$ cat src/rtl/noc_axi_pkg.sv
// Shared definitions for the NoC <-> AXI master path: flit layout, message codes
// and the request depacketizer state encoding.
package noc_axi_pkg;

    localparam int NOC_FLIT_W = 34;
    localparam int ARCH_W     = 32;

    localparam logic [1:0] PRE_BODY = 2'b00;
    localparam logic [1:0] PRE_TAIL = 2'b01;
    localparam logic [1:0] PRE_HDR  = 2'b10;
    localparam logic [1:0] PRE_ONE  = 2'b11;

    localparam int HDR_OY_LSB  = 29;
    localparam int HDR_OX_LSB  = 26;
    localparam int HDR_DY_LSB  = 23;
    localparam int HDR_DX_LSB  = 20;
    localparam int HDR_MSG_LSB = 15;
    localparam int HDR_RSV_LSB = 7;

    localparam logic [4:0] MSG_AXI_RD = 5'd1;
    localparam logic [4:0] MSG_AXI_WR = 5'd2;

    typedef enum logic [2:0] {
        HDR,
        ADDR,
        LEN,
        DESC,
        DATA,
        DRAIN
    } depkt_state_t;

endpackage

$ cat src/rtl/noc_hdr_fields.sv
// Combinational header decode: splits a flit into preamble, origin, message and
// prot bits, and flags whether it is an acceptable request header for this tile.
module noc_hdr_fields
    import noc_axi_pkg::*;
#(
    parameter int NOC_FLIT_SIZE = 34,
    parameter int ARCH_BITS     = 32,
    parameter bit CHECK_DEST    = 1'b1
) (
    input  logic [NOC_FLIT_SIZE-1:0] i_flit,
    input  logic [2:0]               i_local_y,
    input  logic [2:0]               i_local_x,
    output logic [1:0]               o_preamble,
    output logic [2:0]               o_orig_y,
    output logic [2:0]               o_orig_x,
    output logic [4:0]               o_msg,
    output logic [2:0]               o_prot,
    output logic [ARCH_BITS-1:0]     o_payload,
    output logic                     o_hdr_ok
);

    logic [2:0] w_dest_y;
    logic [2:0] w_dest_x;
    logic       w_msg_ok;
    logic       w_dest_ok;

    assign o_preamble = i_flit[NOC_FLIT_SIZE-1 -: 2];
    assign o_payload  = i_flit[ARCH_BITS-1:0];
    assign o_orig_y   = i_flit[HDR_OY_LSB +: 3];
    assign o_orig_x   = i_flit[HDR_OX_LSB +: 3];
    assign w_dest_y   = i_flit[HDR_DY_LSB +: 3];
    assign w_dest_x   = i_flit[HDR_DX_LSB +: 3];
    assign o_msg      = i_flit[HDR_MSG_LSB +: 5];
    // Only the low three reserved bits carry meaning (AXI prot).
    assign o_prot     = i_flit[HDR_RSV_LSB +: 3];

    assign w_msg_ok  = (o_msg == MSG_AXI_RD) || (o_msg == MSG_AXI_WR);
    assign w_dest_ok = !CHECK_DEST || ((w_dest_y == i_local_y) && (w_dest_x == i_local_x));
    assign o_hdr_ok  = (o_preamble == PRE_HDR) && w_msg_ok && w_dest_ok;

endmodule

$ cat src/rtl/noc_req_depacketizer.sv
// Parses NoC request packets into one AXI request descriptor plus, for writes,
// a write-beat stream; malformed packets are drained to their tail and flagged.
module noc_req_depacketizer
    import noc_axi_pkg::*;
#(
    parameter int NOC_FLIT_SIZE = 34,
    parameter int ARCH_BITS     = 32,
    parameter bit CHECK_DEST    = 1'b1
) (
    input  logic                     ACLK,
    input  logic                     ARESET,
    input  logic [2:0]               local_y,
    input  logic [2:0]               local_x,
    input  logic [NOC_FLIT_SIZE-1:0] coherence_req_data_out,
    input  logic                     coherence_req_empty,
    output logic                     coherence_req_rdreq,
    output logic                     req_valid,
    input  logic                     req_ready,
    output logic                     req_write,
    output logic [ARCH_BITS-1:0]     req_addr,
    output logic [7:0]               req_len,
    output logic [2:0]               req_prot,
    output logic [2:0]               req_src_y,
    output logic [2:0]               req_src_x,
    output logic                     wd_valid,
    input  logic                     wd_ready,
    output logic [ARCH_BITS-1:0]     wd_data,
    output logic                     wd_last,
    output logic                     pkt_err
);

    logic [1:0]           w_pre;
    logic [2:0]           w_orig_y;
    logic [2:0]           w_orig_x;
    logic [4:0]           w_msg;
    logic [2:0]           w_prot;
    logic [ARCH_BITS-1:0] w_payload;
    logic                 w_hdr_ok;
    logic                 w_tail;

    depkt_state_t         r_state;
    depkt_state_t         w_next;
    logic                 r_req_valid;
    logic                 r_req_write;
    logic [ARCH_BITS-1:0] r_req_addr;
    logic [7:0]           r_req_len;
    logic [2:0]           r_req_prot;
    logic [2:0]           r_src_y;
    logic [2:0]           r_src_x;
    logic [7:0]           r_count;

    logic w_pop, w_err, w_wd_valid, w_wd_last;
    logic w_ld_hdr, w_ld_addr, w_ld_len, w_accept, w_dec;

    noc_hdr_fields #(
        .NOC_FLIT_SIZE (NOC_FLIT_SIZE),
        .ARCH_BITS     (ARCH_BITS),
        .CHECK_DEST    (CHECK_DEST)
    ) u_hdr_fields (
        .i_flit     (coherence_req_data_out),
        .i_local_y  (local_y),
        .i_local_x  (local_x),
        .o_preamble (w_pre),
        .o_orig_y   (w_orig_y),
        .o_orig_x   (w_orig_x),
        .o_msg      (w_msg),
        .o_prot     (w_prot),
        .o_payload  (w_payload),
        .o_hdr_ok   (w_hdr_ok)
    );

    assign w_tail = (w_pre == PRE_TAIL);

    always_comb begin
        w_next     = r_state;
        w_pop      = 1'b0;
        w_err      = 1'b0;
        w_wd_valid = 1'b0;
        w_wd_last  = 1'b0;
        w_ld_hdr   = 1'b0;
        w_ld_addr  = 1'b0;
        w_ld_len   = 1'b0;
        w_accept   = 1'b0;
        w_dec      = 1'b0;
        case (r_state)
            HDR: if (!coherence_req_empty) begin
                w_pop = 1'b1;
                if (w_hdr_ok) begin
                    w_ld_hdr = 1'b1;
                    w_next   = ADDR;
                end else begin
                    // A one-flit packet is already complete; nothing to drain.
                    w_err  = 1'b1;
                    w_next = (w_pre == PRE_ONE) ? HDR : DRAIN;
                end
            end
            ADDR: if (!coherence_req_empty) begin
                w_pop = 1'b1;
                if (w_pre == PRE_BODY) begin
                    w_ld_addr = 1'b1;
                    w_next    = LEN;
                end else begin
                    w_err  = 1'b1;
                    w_next = w_tail ? HDR : DRAIN;
                end
            end
            LEN: if (!coherence_req_empty) begin
                w_pop = 1'b1;
                if (w_pre == (r_req_write ? PRE_BODY : PRE_TAIL)) begin
                    w_ld_len = 1'b1;
                    w_next   = DESC;
                end else begin
                    w_err  = 1'b1;
                    w_next = w_tail ? HDR : DRAIN;
                end
            end
            DESC: if (r_req_valid && req_ready) begin
                w_accept = 1'b1;
                w_next   = r_req_write ? DATA : HDR;
            end
            DATA: begin
                w_wd_valid = !coherence_req_empty;
                w_wd_last  = (r_count == 8'd0) || w_tail;
                if (w_wd_valid && wd_ready) begin
                    w_pop = 1'b1;
                    w_dec = (r_count != 8'd0);
                    if (w_tail) begin
                        w_err  = (r_count != 8'd0);
                        w_next = HDR;
                    end else if ((r_count == 8'd0) || w_pre[1]) begin
                        w_err  = 1'b1;
                        w_next = DRAIN;
                    end
                end
            end
            DRAIN: if (!coherence_req_empty) begin
                w_pop = 1'b1;
                if (w_tail) w_next = HDR;
            end
            default: w_next = HDR;
        endcase
    end

    always_ff @(posedge ACLK) begin
        if (ARESET) begin
            r_state     <= HDR;
            r_req_valid <= 1'b0;
            r_req_write <= 1'b0;
            r_req_addr  <= '0;
            r_req_len   <= '0;
            r_req_prot  <= '0;
            r_src_y     <= '0;
            r_src_x     <= '0;
            r_count     <= '0;
        end else begin
            r_state <= w_next;
            if (w_ld_hdr) begin
                r_req_write <= (w_msg == MSG_AXI_WR);
                r_req_prot  <= w_prot;
                r_src_y     <= w_orig_y;
                r_src_x     <= w_orig_x;
            end
            if (w_ld_addr) r_req_addr <= w_payload;
            if (w_ld_len) begin
                r_req_len   <= w_payload[7:0];
                r_count     <= w_payload[7:0];
                r_req_valid <= 1'b1;
            end
            if (w_accept) r_req_valid <= 1'b0;
            if (w_dec)    r_count     <= r_count - 8'd1;
        end
    end

    assign coherence_req_rdreq = w_pop && !ARESET;
    assign pkt_err             = w_err && !ARESET;
    assign wd_valid            = w_wd_valid && !ARESET;
    assign wd_last             = w_wd_last && !ARESET;
    assign wd_data             = w_payload;
    assign req_valid           = r_req_valid;
    assign req_write           = r_req_write;
    assign req_addr            = r_req_addr;
    assign req_len             = r_req_len;
    assign req_prot            = r_req_prot;
    assign req_src_y           = r_src_y;
    assign req_src_x           = r_src_x;

endmodule

$ cat config.mk
export PLATFORM = ihp-sg13g2
export DESIGN_NAME = noc_req_depacketizer
export DESIGN_NICKNAME = d
export VERILOG_FILES = /design/src/rtl/noc_axi_pkg.sv /design/src/rtl/noc_hdr_fields.sv /design/src/rtl/noc_req_depacketizer.sv
export SDC_FILE = /design/constraint.sdc
export NUM_CORES = 1
export LEC_CHECK = 0
export ABC_AREA = 1
export BUFFER_PORTS_ARGS = -buffer_cell sg13g2_buf_1
export CORE_UTILIZATION = 55
export CTS_CLUSTER_DIAMETER = 50
export DETAILED_ROUTE_END_ITERATION = 7
export HOLD_SLACK_MARGIN = 0.03
export MAX_ROUTING_LAYER = Metal4
export PLACE_DENSITY = 0.95
export SETUP_SLACK_MARGIN = 0.05
export SYNTH_ARGS = -nofsm -noshare
export SYNTH_HDL_FRONTEND = slang
export SYNTH_SLANG_ARGS = --single-unit
$ cat constraint.sdc
create_clock -name ACLK -period 3.1 [get_ports ACLK]
set_input_delay 0.62 -clock ACLK [delete_from_list [all_inputs] [get_ports ACLK]]
set_output_delay 0.62 -clock ACLK [all_outputs]
set_load 0.02 [all_outputs]
* Word level (Yosys, flattened, before mapping)
Index checks and enable logic that the tools add are counted.
Storage, ports and cells: word-level logic and storage cells 100, input port bits 45, output and inout bits 87, flip-flop bits (word level) 62
Cells by class: reductions and logical operators 22, mux-type cells 47, eq/ne operators 21, add/sub/neg operators 1
Operators by type and width (number):
- $mux 3 | 15
- $mux 1 | 27
- $pmux 3 s6 | 1
- $mux 8 | 2
- $ne 2x2->1 const B | 7
- $logic_and 1x1->1 | 9
- $logic_not 8->1 | 1
- $reduce_and 8->1 | 1
- $reduce_bool 8->1 | 1
- $sub 8x1->8 const B | 1
- $eq 3x2->1 const B | 2
- $eq 3x3->1 | 2
- $eq 3x3->1 const B | 2
- $eq 5x1->1 const B | 1
- $eq 5x2->1 const B | 1
- $eq 2x2->1 const B | 2
- $pmux 1 s4 | 1
- $reduce_or 4->1 | 1
- $eq 3x1->1 const B | 1
- $logic_not 3->1 | 1
- $logic_or 1x1->1 | 3
- $ne 3x3->1 const B | 1
- $eq 2x1->1 | 1
- $eq 2x1->1 const B | 1
- 5 further kinds | 6

* Depth between registers and ports, before layout
Gate-level depths: netlist of run 1.
depth after elaboration 8, mapped depth 11, gate-level depth less buffers 10

* Cells and area by module
A second synthesis of run 1 with hierarchy kept.
Second synthesis, totals: cell total of the unflattened synthesis 429, area, all modules 5981.9 µm²
Modules (own cells, without submodules):
- noc_req_depacketizer | cells each 358, area each 5404.9 µm², seq. area each 3037.3 µm², instances 1
- noc_hdr_fields | cells each 71, area each 577.0 µm², seq. area each 0.0 µm², instances 1

* Worst setup path after synthesis of run 1
OpenSTA, ideal clock, no wires.
kind input to output, start input port local_y[1], end output port pkt_err, buffers on the path 0, path slack 1180 ps, data required time 2480 ps, cell stages on the path 9, data arrival time 1300 ps, cells stage by stage inv_1 > nor2_1 > inv_1 > nand2_1 > nor3_1 > nand3_1 > and2_1 > o21ai_1 > a21oi_1
On the way: longest elaborated chain between the ends 7
RTL lines:
- start, declared | line noc_req_depacketizer.sv:12 | input logic [2:0] local_y,
- $eq 3x3->1 | line noc_hdr_fields.sv:38 | assign w_dest_ok = !CHECK_DEST || ((w_dest_y == i_local_y) && (w_dest_x == i_local_x));
- $logic_and 1x1->1 | line noc_hdr_fields.sv:38
- $logic_and 1x1->1 | line noc_hdr_fields.sv:39 | assign o_hdr_ok = (o_preamble == PRE_HDR) && w_msg_ok && w_dest_ok;
- $mux 1 | line noc_req_depacketizer.sv:88 | if (w_hdr_ok) begin
- $mux 1 | line noc_req_depacketizer.sv:86 | HDR: if (!coherence_req_empty) begin
- $pmux 1 s4 | line noc_req_depacketizer.sv:85 | case (r_state)
- $logic_and 1x1->1 | line noc_req_depacketizer.sv:175 | assign pkt_err = w_err && !ARESET;
- end, declared | line noc_req_depacketizer.sv:29 | output logic pkt_err
Every way passes these cells.

* Worst setup path in the final report of run 1
start register r_count[0], end output port pkt_err
On the way: longest elaborated chain between the ends 7, elaborated cells on any way between the ends 8, classes of those cells 4 x mux; 4 x reduce/logical
RTL lines:
- start, declared | line noc_req_depacketizer.sv:50 | logic [7:0] r_count;
- start signal, assigned | line noc_req_depacketizer.sv:166 | r_count <= w_payload[7:0];
- start signal, assigned | line noc_req_depacketizer.sv:170 | if (w_dec) r_count <= r_count - 8'd1;
- $logic_not 8->1 | line noc_req_depacketizer.sv:130 | end else if ((r_count == 8'd0) || w_pre[1]) begin
- $logic_or 1x1->1 | line noc_req_depacketizer.sv:130
- $mux 1 | line noc_req_depacketizer.sv:130
- $mux 1 * | line noc_req_depacketizer.sv:127 | if (w_tail) begin
- $mux 1 * | line noc_req_depacketizer.sv:124 | if (w_wd_valid && wd_ready) begin
- $pmux 1 s4 * | line noc_req_depacketizer.sv:85
- $logic_and 1x1->1 * | line noc_req_depacketizer.sv:175
Every way passes the cells marked *; elsewhere a longest branch is shown, timed or not.

==> results of run 1 <==
==> logic make-up (layout without fill, tap and decap cells) <==
family                 after synthesis  count (layout)  share of synthesized area, %
flip-flops                          62              62                         50.42
XOR/XNOR                             5               5                         1.205
AO/OA/AOI/OAI                      135             135                         20.60
buffers and inverters              123             247                         13.19
other                                1              62                        0.1205
AND/OR/NAND/NOR                    102             102                         14.46
==> report_power, final <==
part	switching, mW	total, mW	internal [mW]
clock	0.221	0.610	0.390
combinational	0.206	0.311	0.105
sequential	0.0234	1.17	1.15
total	0.450	2.09	1.64
==> layer usage <==
metal | track usage, % | vias up
Metal1 | - | 1714
Metal2 | 28.02 | 1500
Metal3 | 12.92 | 118
Metal4 | 0.3114 | 0
Metal5 | - | -
==> cell usage in the layout (no fill, tap or decap), types with 2 or more instances in the layout <==
master	instances
buf_1	154
inv_1	74
a21oi_1	68
dfrbpq_1	62
tiehi	62
o21ai_1	61
nand2_1	44
buf_8	16
nor2_1	15
nand3_1	14
nand2_2	6
nor2_2	4
nor2b_1	4
nor3_1	4
xnor2_1	4
a22oi_1	4
nor3_2	3
inv_2	2
nand2b_1	2
nand4_1	2
and2_1	2
==> metrics by stage <==
stage                     setup WS (ps)  std cells  utilization [%]  power, mW  hold WS [ps]
after floorplan                    1180        489                -      1.394         277.7
after global placement            899.2        594            67.69      1.469         272.2
after detailed placement          869.0        594            67.69      1.483         276.9
after CTS                         795.9        613            71.48      2.096         286.1
after global routing              628.2        613            71.48      2.177         299.6
final                             805.2        613            71.48      2.090         282.5
==> sequential cells by signal (all words and copies together) (netlist names) <==
register / flops
req_src_y: 3
r_state: 3
req_write: 1
req_src_x: 3
r_count: 8
req_prot: 3
req_addr: 32
req_valid: 1
req_len: 8
==> worst max-delay path, delay by kind of cell, from the launching register on <==
| kind | cells | cell delay, ps |
|---|---|---|
| AO/OA/AOI/OAI | 2 | 190 |
| flip-flops | 1 | 220 |
| buffers and inverters | 2 | 230 |
| AND/OR/NAND/NOR | 5 | 690 |
==> final timing paths <==
check	start	endpoint	slack, ps	cells past startpoint
hold / removal	req_addr[5]	req_addr[5]	280	2
setup reg to reg	r_state[2]	r_count[0]	1470	10
setup / recovery	r_count[0]	pkt_err	810	9
hold reg to reg	req_addr[5]	req_addr[5]	280	2
==> cell type report <==
type / count / share of cell area (%)
sequential: 62 / 39.97
inverter: 74 / 5.349
multi-input combinational: 242 / 28.75
clock inverter: 2 / 0.1433
timing repair buffer: 154 / 14.71
tie: 62 / 5.922
clock buffer: 17 / 5.158
==> metrics, run 1 <==
outcome complete, but fails checks; violated checks max-fanout violations; max-cap violation count 0; count leader, synth inv_1; Hold Fails Final Rpt 0; WL Metal3 5.269 mm; Remaining DRCs 0; maximum buffer depth of the clock tree 2; Pleak 226.7 nW; initial antenna violation count 0; fraction of layout cells with a size suffix above 1 5.220%; WP data required 2480 ps; register area share after synthesis 50.42%; I/O pin total 132; RSZ-0062 raised after global routing no; HP Class reg2reg; Clk Latency, worst-skew pair 330 ps; main flop type after synthesis dfrbpq_1; fmax 435.8 MHz; Tapcells 0; Mean Syn Cell Area 14.07 um2; post-DR wirelength/cell 22.17 um; drt first pass iters 4; Vias/cell 5.436; dpl hpwl 11.17 mm; Metal2 WL 7.714 mm; Worst path max stage delay 220 ps; total CTS buffers 17; Die Span Y 139.7 um; max-fanout violation count 1; Final TNS setup 0 ps; most used cell, CP nand3_1; max-slew violations 0; Netlist cell types 26; initial core utilization 56.66%; critical path class reg2out; final setup fails 0; global-route wire length before repair 21.50 mm; grt ovf 0; CTS Hold Bufs 0; crit path time final 2295 ps; VDD IR max 4.481 mV; vias in the first global route 3242; crit path max fanout 5; Port Buffer Count 131; final WL 13.59 mm; max layer used Metal4; multi-input logic area 2185 um2; Commonest cells post-synth 72 x inv_1, 68 x a21oi_1, 62 x dfrbpq_1; Syn Std Cell Area 6024 um2; Worst EP arrival 1670 ps; worst relative slew slack 87.26%; GP Congestion 0.6346; CTS Root Cell buf_4; Routed Antenna Nets 0; total core area 10630 um2; gr usage total 13.67%; Antenna Cells 0; clk_skew 3.724 ps; Post-CTS Setup Bufs 0; Tightest Pin Transition 319.5 ps; initial detailed-routing violation count 313; nets 658; TritonCTS clock tree done; design area 7599 um2; Synth Instances 428; Reg clk slew, reported paths 30 ps; Die X 139.7 um; wire length on Metal4 608 um; Seq cells post-synth 62; total number of vias 3332; Reg area 3037 um2; Area contributors post-synth dfrbpq_1 50%, a21oi_1 10%, o21ai_1 9.2%; area leader, netlist dfrbpq_1; site row count 27; Placed Area 7196 um2; Die Area 19500 um2; Fill cells 526; crit start category flip-flop; Final Cycle Share 74.03%; Syn. warnings 1; post-cts sizing count 0; CTS H-tree depth 4; Worst Setup End Kind primary output; PwrDens 275.1 nW/um2; CTS sink count 62; largest net degree at the start of global routing 17; Area Growth Syn to Fin 26.14%; slowest CP cell dfrbpq_1; CP cell instances nor2_2, nand3_1, nor3_2, nand3_1, nand2_2, inv_1, o21ai_1, a21oi_1, buf_1; share of the synthesized area in the top cell type 50.42%
No activity file was read; power rests on OpenSTA's default activity.
==> inputs of run 2 (changes only) <==
--- a/config.mk
+++ b/config.mk
@@ -7,12 +7,12 @@
 export LEC_CHECK = 0
 export ABC_AREA = 1
 export BUFFER_PORTS_ARGS = -buffer_cell sg13g2_buf_1
-export CORE_UTILIZATION = 55
+export CORE_UTILIZATION = 46
 export CTS_CLUSTER_DIAMETER = 50
 export DETAILED_ROUTE_END_ITERATION = 7
 export HOLD_SLACK_MARGIN = 0.03
 export MAX_ROUTING_LAYER = Metal4
-export PLACE_DENSITY = 0.95
+export PLACE_DENSITY = 0.89
 export SETUP_SLACK_MARGIN = 0.05
 export SYNTH_ARGS = -nofsm -noshare
 export SYNTH_HDL_FRONTEND = slang
==> constraint.sdc (replaced) <==
create_clock -name ACLK -period 2.01 [get_ports ACLK]
set_input_delay 0.402 -clock ACLK [delete_from_list [all_inputs] [get_ports ACLK]]
set_output_delay 0.402 -clock ACLK [all_outputs]
set_load 0.02 [all_outputs]
==> metrics, run 2 (synthesis results as in run 1) <==
outcome complete, but fails checks; violated checks max-fanout violations; most common cell after layout, fill and taps aside buf_1; WP data required 1610 ps; Port Buffer Count 131; max-slew violations 0; Die Span Y 149.4 um; Worst EP arrival 1410 ps; Final Cycle Share 90.22%; initial core utilization 48.30%; Worst Setup End Kind primary output; Hold Fails Final Rpt 0; HP Class in2reg; VDD IR max 8.871 mV; Reg clk slew, reported paths 30 ps; crit path max fanout 5; final WL 13.76 mm; grt ovf 0; Die X 149.4 um; Clk Latency, worst-skew pair 330 ps; most used cell, CP nand3_1; CP cell instances nor2_2, nand3_1, nor3_2, nand3_1, buf_1, nand2_1, o21ai_1, a21oi_1, buf_2; CTS Root Cell buf_4; CTS sink count 62; clock share of power 29.4%; final setup fails 0; Psw 0.7166 mW; PwrDens 419.8 nW/um2; r2r setup slk 550 ps; Tightest Pin Transition 345.2 ps; Die Area 22330 um2; clk_skew 4.024 ps; total CTS buffers 17; site row count 29; slowest CP cell dfrbpq_2; worst relative slew slack 86.23%; Tapcells 0; GP Congestion 0.6720; initial antenna violation count 0; dpl hpwl 11.20 mm; total core area 12470 um2; Fill cells 680; TritonCTS clock tree done; RSZ-0062 raised after global routing no; Comb power frac 15.5%; Worst path max stage delay 200 ps; Routed Antenna Nets 0; multi-input logic area 2188 um2; fraction of layout cells with a size suffix above 1 6.635%; Area Growth Syn to Fin 29.16%; crit path time final 1813 ps; Final TNS setup 0 ps; total number of vias 3261; Seq pwr share 55.2%; I/O pin total 132; nets 678; gr usage total 11.80%; fmax 551.5 MHz; Remaining DRCs 0; largest net degree at the start of global routing 17; max-cap violation count 0; critical path class reg2out; most frequent cells in the layout 168 x buf_1, 73 x inv_1, 68 x a21oi_1; Antenna Cells 0; max reg flops 32; Pleak 328.8 nW; post-DR wirelength/cell 21.73 um; initial detailed-routing violation count 192; global-route wire length before repair 21.46 mm; Vias/cell 5.152; Reg area 3041 um2; vias in the first global route 3265; switching share of power 21.94%; maximum buffer depth of the clock tree 2; crit start category flip-flop; drt first pass iters 4; total power 3.266 mW; Pint 2.549 mW; CTS H-tree depth 4; max-fanout violation count 1
-- run 2: cell count changes in the layout (fill, tap and decap cells not counted), moves of 2 or more --
cell      previous run  this run
buf_1              154       168
buf_2                0         3
buf_4                1         4
dfrbpq_1            62        60
dfrbpq_2             0         2
-- run 2: worst max-delay path, delay by kind of cell, from the launching register on --
family                 cells  cell delay, ps
flip-flops                 1             200
AO/OA/AOI/OAI              2             140
AND/OR/NAND/NOR            5             510
buffers and inverters      2             230
-- run 2: cell type report --
type                       count  area share [%]
clock buffer                  17           5.037
clock inverter                 2          0.1399
inverter                      74           5.247
multi-input combinational    242           28.13
sequential                    62           39.09
tie                           62           5.784
timing repair buffer         174           16.58
-- run 2: per-layer routing --
layer	global-route usage, %	wire, um	up-vias
Metal1	-	-	1756
Metal5	-	0	-
Metal4	0.1443	295	0
Metal3	12.08	5493	75
Metal2	23.09	7968	1430
-- run 2: worst paths after layout --
check | end | depth (start not counted) | startpoint
setup / recovery | pkt_err | 9 | r_count[0]
hold / removal | req_src_x[2] | 3 | coherence_req_data_out[28]
setup reg to reg | req_addr[11] | 7 | r_state[0]
hold reg to reg | req_addr[19] | 2 | req_addr[19]
-- run 2: timing repair --
action | CTS | global route
setup endpoints to repair | 1 | 1
pin swaps | 2 | 4
setup buffers | 2 | 11
hold endpoints to repair | 0 | 0
resized for setup | 0 | 5
hold buffers | 0 | 0
-- run 2: per-stage QoR --
step                setup WS [ps]  util [%]  area [um2]  std cells  hold slack [ps]
floorplan                   526.1         -        6467        489            277.7
global placement            245.6     58.32        7272        601            272.9
detailed placement          212.3     58.32        7272        601            279.6
CTS                         61.19     61.66        7689        622            255.2
global route                63.40     62.39        7780        633            260.0
finish                      196.7     62.39        7780        633            272.4
-- run 2: power by group through the flow --
| stage | Combinational, mW | Clock (mW) | Sequential, mW |
|---|---|---|---|
| 2_1_floorplan | 0.316 | 0 | 1.83 |
| 3_3_place_gp | 0.461 | 0 | 1.82 |
| 3_5_place_dp | 0.474 | 0 | 1.82 |
| 4_1_cts | 0.482 | 0.975 | 1.80 |
| 5_1_grt | 0.559 | 1.04 | 1.81 |
| 6_report | 0.505 | 0.959 | 1.80 |
==> inputs of run 3 (changes only) <==
==> constraint.sdc (replaced) <==
create_clock -name ACLK -period 1.6 [get_ports ACLK]
set_input_delay 0.32 -clock ACLK [delete_from_list [all_inputs] [get_ports ACLK]]
set_output_delay 0.32 -clock ACLK [all_outputs]
set_load 0.02 [all_outputs]
==> metrics, run 3 (synthesis results as in run 1) <==
crit path time final 1718 ps; CTS Root Cell buf_4; Die Area 22330 um2; Vias/cell 5.284; largest net degree at the start of global routing 17; critical path class reg2out; crit path max fanout 2; Port Buffer Count 131; Clk Latency, worst-skew pair 330 ps; Placed Area 7361 um2; most common cell after layout, fill and taps aside buf_1; PwrDens 519.5 nW/um2; Remaining DRCs 0; HP Class in2reg; grt ovf 0; Hold Startpoint coherence_req_data_out[29]; slowest CP cell dfrbpq_2; TritonCTS clock tree done; most frequent cells in the layout 182 x buf_1, 73 x inv_1, 67 x a21oi_1; Area Growth Syn to Fin 31.66%; clk_skew 3.204 ps; total power 4.120 mW; Final Cycle Share 107.4%; I/O pin total 132; max-cap violation count 0; Antenna Cells 0; violated checks max-fanout violations, negative setup slack; final setup margin -118.4 ps; Fill cells 667; WP buf/inv 2; total CTS buffers 17; total number of vias 3429; global-route wire length before repair 22.82 mm; GP Congestion 0.6985; dpl hpwl 11.36 mm; crit path launch r_count[1]; crit start category flip-flop; final WL 14.31 mm; CTS sink count 62; drt first pass iters 4; gr usage total 12.58%; Pleak 321.6 nW; vias in the first global route 3447; worst relative slew slack 90.10%; RSZ-0062 raised after global routing yes; Core Util, Final 63.60%; max reg flops 32; Critical R2R Launch r_count[1]; max-fanout violation count 1; fmax 581.9 MHz; Worst Setup End Kind primary output; post-DR wirelength/cell 22.05 um; nets 694; Reg area 3041 um2; Hold Fails Final Rpt 0; design area 7931 um2; outcome complete, but fails checks; VDD IR max 7.240 mV; initial antenna violation count 0; Worst path max stage delay 190 ps; max-slew violations 0; total core area 12470 um2; fraction of layout cells with a size suffix above 1 7.242%; hold slack 192.5 ps; pre-CTS setup slack 24.99 ps; Routed Antenna Nets 0; Tightest Pin Transition 248.1 ps; WP data required 1280 ps; Worst EP arrival 1400 ps; Tapcells 0; CP cell instances nor2_2, nand3_1, nor3_2, nand3_1, buf_2, nand2_2, o21ai_1, a21oi_1, buf_2; site row count 29; maximum buffer depth of the clock tree 2; initial core utilization 48.30%; CTS H-tree depth 4; delay-heaviest family, CP simple AND/OR/NAND/NOR gates; Reg clk slew, reported paths 30 ps; Die Span Y 149.4 um; initial detailed-routing violation count 213; final setup fails 2; Die X 149.4 um; multi-input logic area 2201 um2
## run 3: metrics by stage
step | TNS [ps] | instances
final | -203.8 | 649
after global placement | 0 | 613
after detailed placement | 0 | 613
after global routing | -398.8 | 649
after CTS | -320.4 | 655
after floorplan | 0 | 489
## run 3: final cells by class
class / count / share of cell area (%)
sequential: 62 / 38.34
multi-input combinational: 242 / 27.75
timing repair buffer: 190 / 18.01
tie: 62 / 5.674
inverter: 74 / 5.148
clock buffer: 17 / 4.942
clock inverter: 2 / 0.1373
## run 3: timing repair
| item | 4_1_cts | 5_1_grt |
|---|---|---|
| endpoints found under the hold margin | 0 | 0 |
| endpoints found under the setup margin | 2 | 5 |
| gates cloned | 0 | 0 |
| gates resized for setup | 5 | 8 |
| setup buffers | 23 | 2 |
| hold buffers | 0 | 0 |
| pin swaps | 4 | 4 |
## run 3: path summary, 6_finish.rpt
path | to | slack (ps) | cells after the start
hold / removal | req_src_y[0] | 190 | 3
setup reg to reg | r_count[3] | 180 | 17
hold reg to reg | req_addr[5] | 280 | 2
setup / recovery | pkt_err | -120 | 9
## run 3: worst register-to-register path, delay by kind of cell (launching register included)
family | cells | stage delay [ps]
buffers and inverters | 11 | 770
AND/OR/NAND/NOR | 5 | 260
flip-flops | 1 | 190
AO/OA/AOI/OAI | 1 | 70
## run 3: where the power goes
group          switching [mW]  total (mW)  internal [mW]
combinational           0.414       0.653          0.239
clock                   0.448        1.20          0.755
sequential             0.0434        2.26           2.22
## run 3: metal layers
metal / global-route usage [%] / vias to the layer above / wire length, um
Metal1: - / 1790 / -
Metal2: 25.07 / 1527 / 7987
Metal5: - / - / 0
Metal4: 0.1649 / 0 / 557
Metal3: 12.53 / 112 / 5764
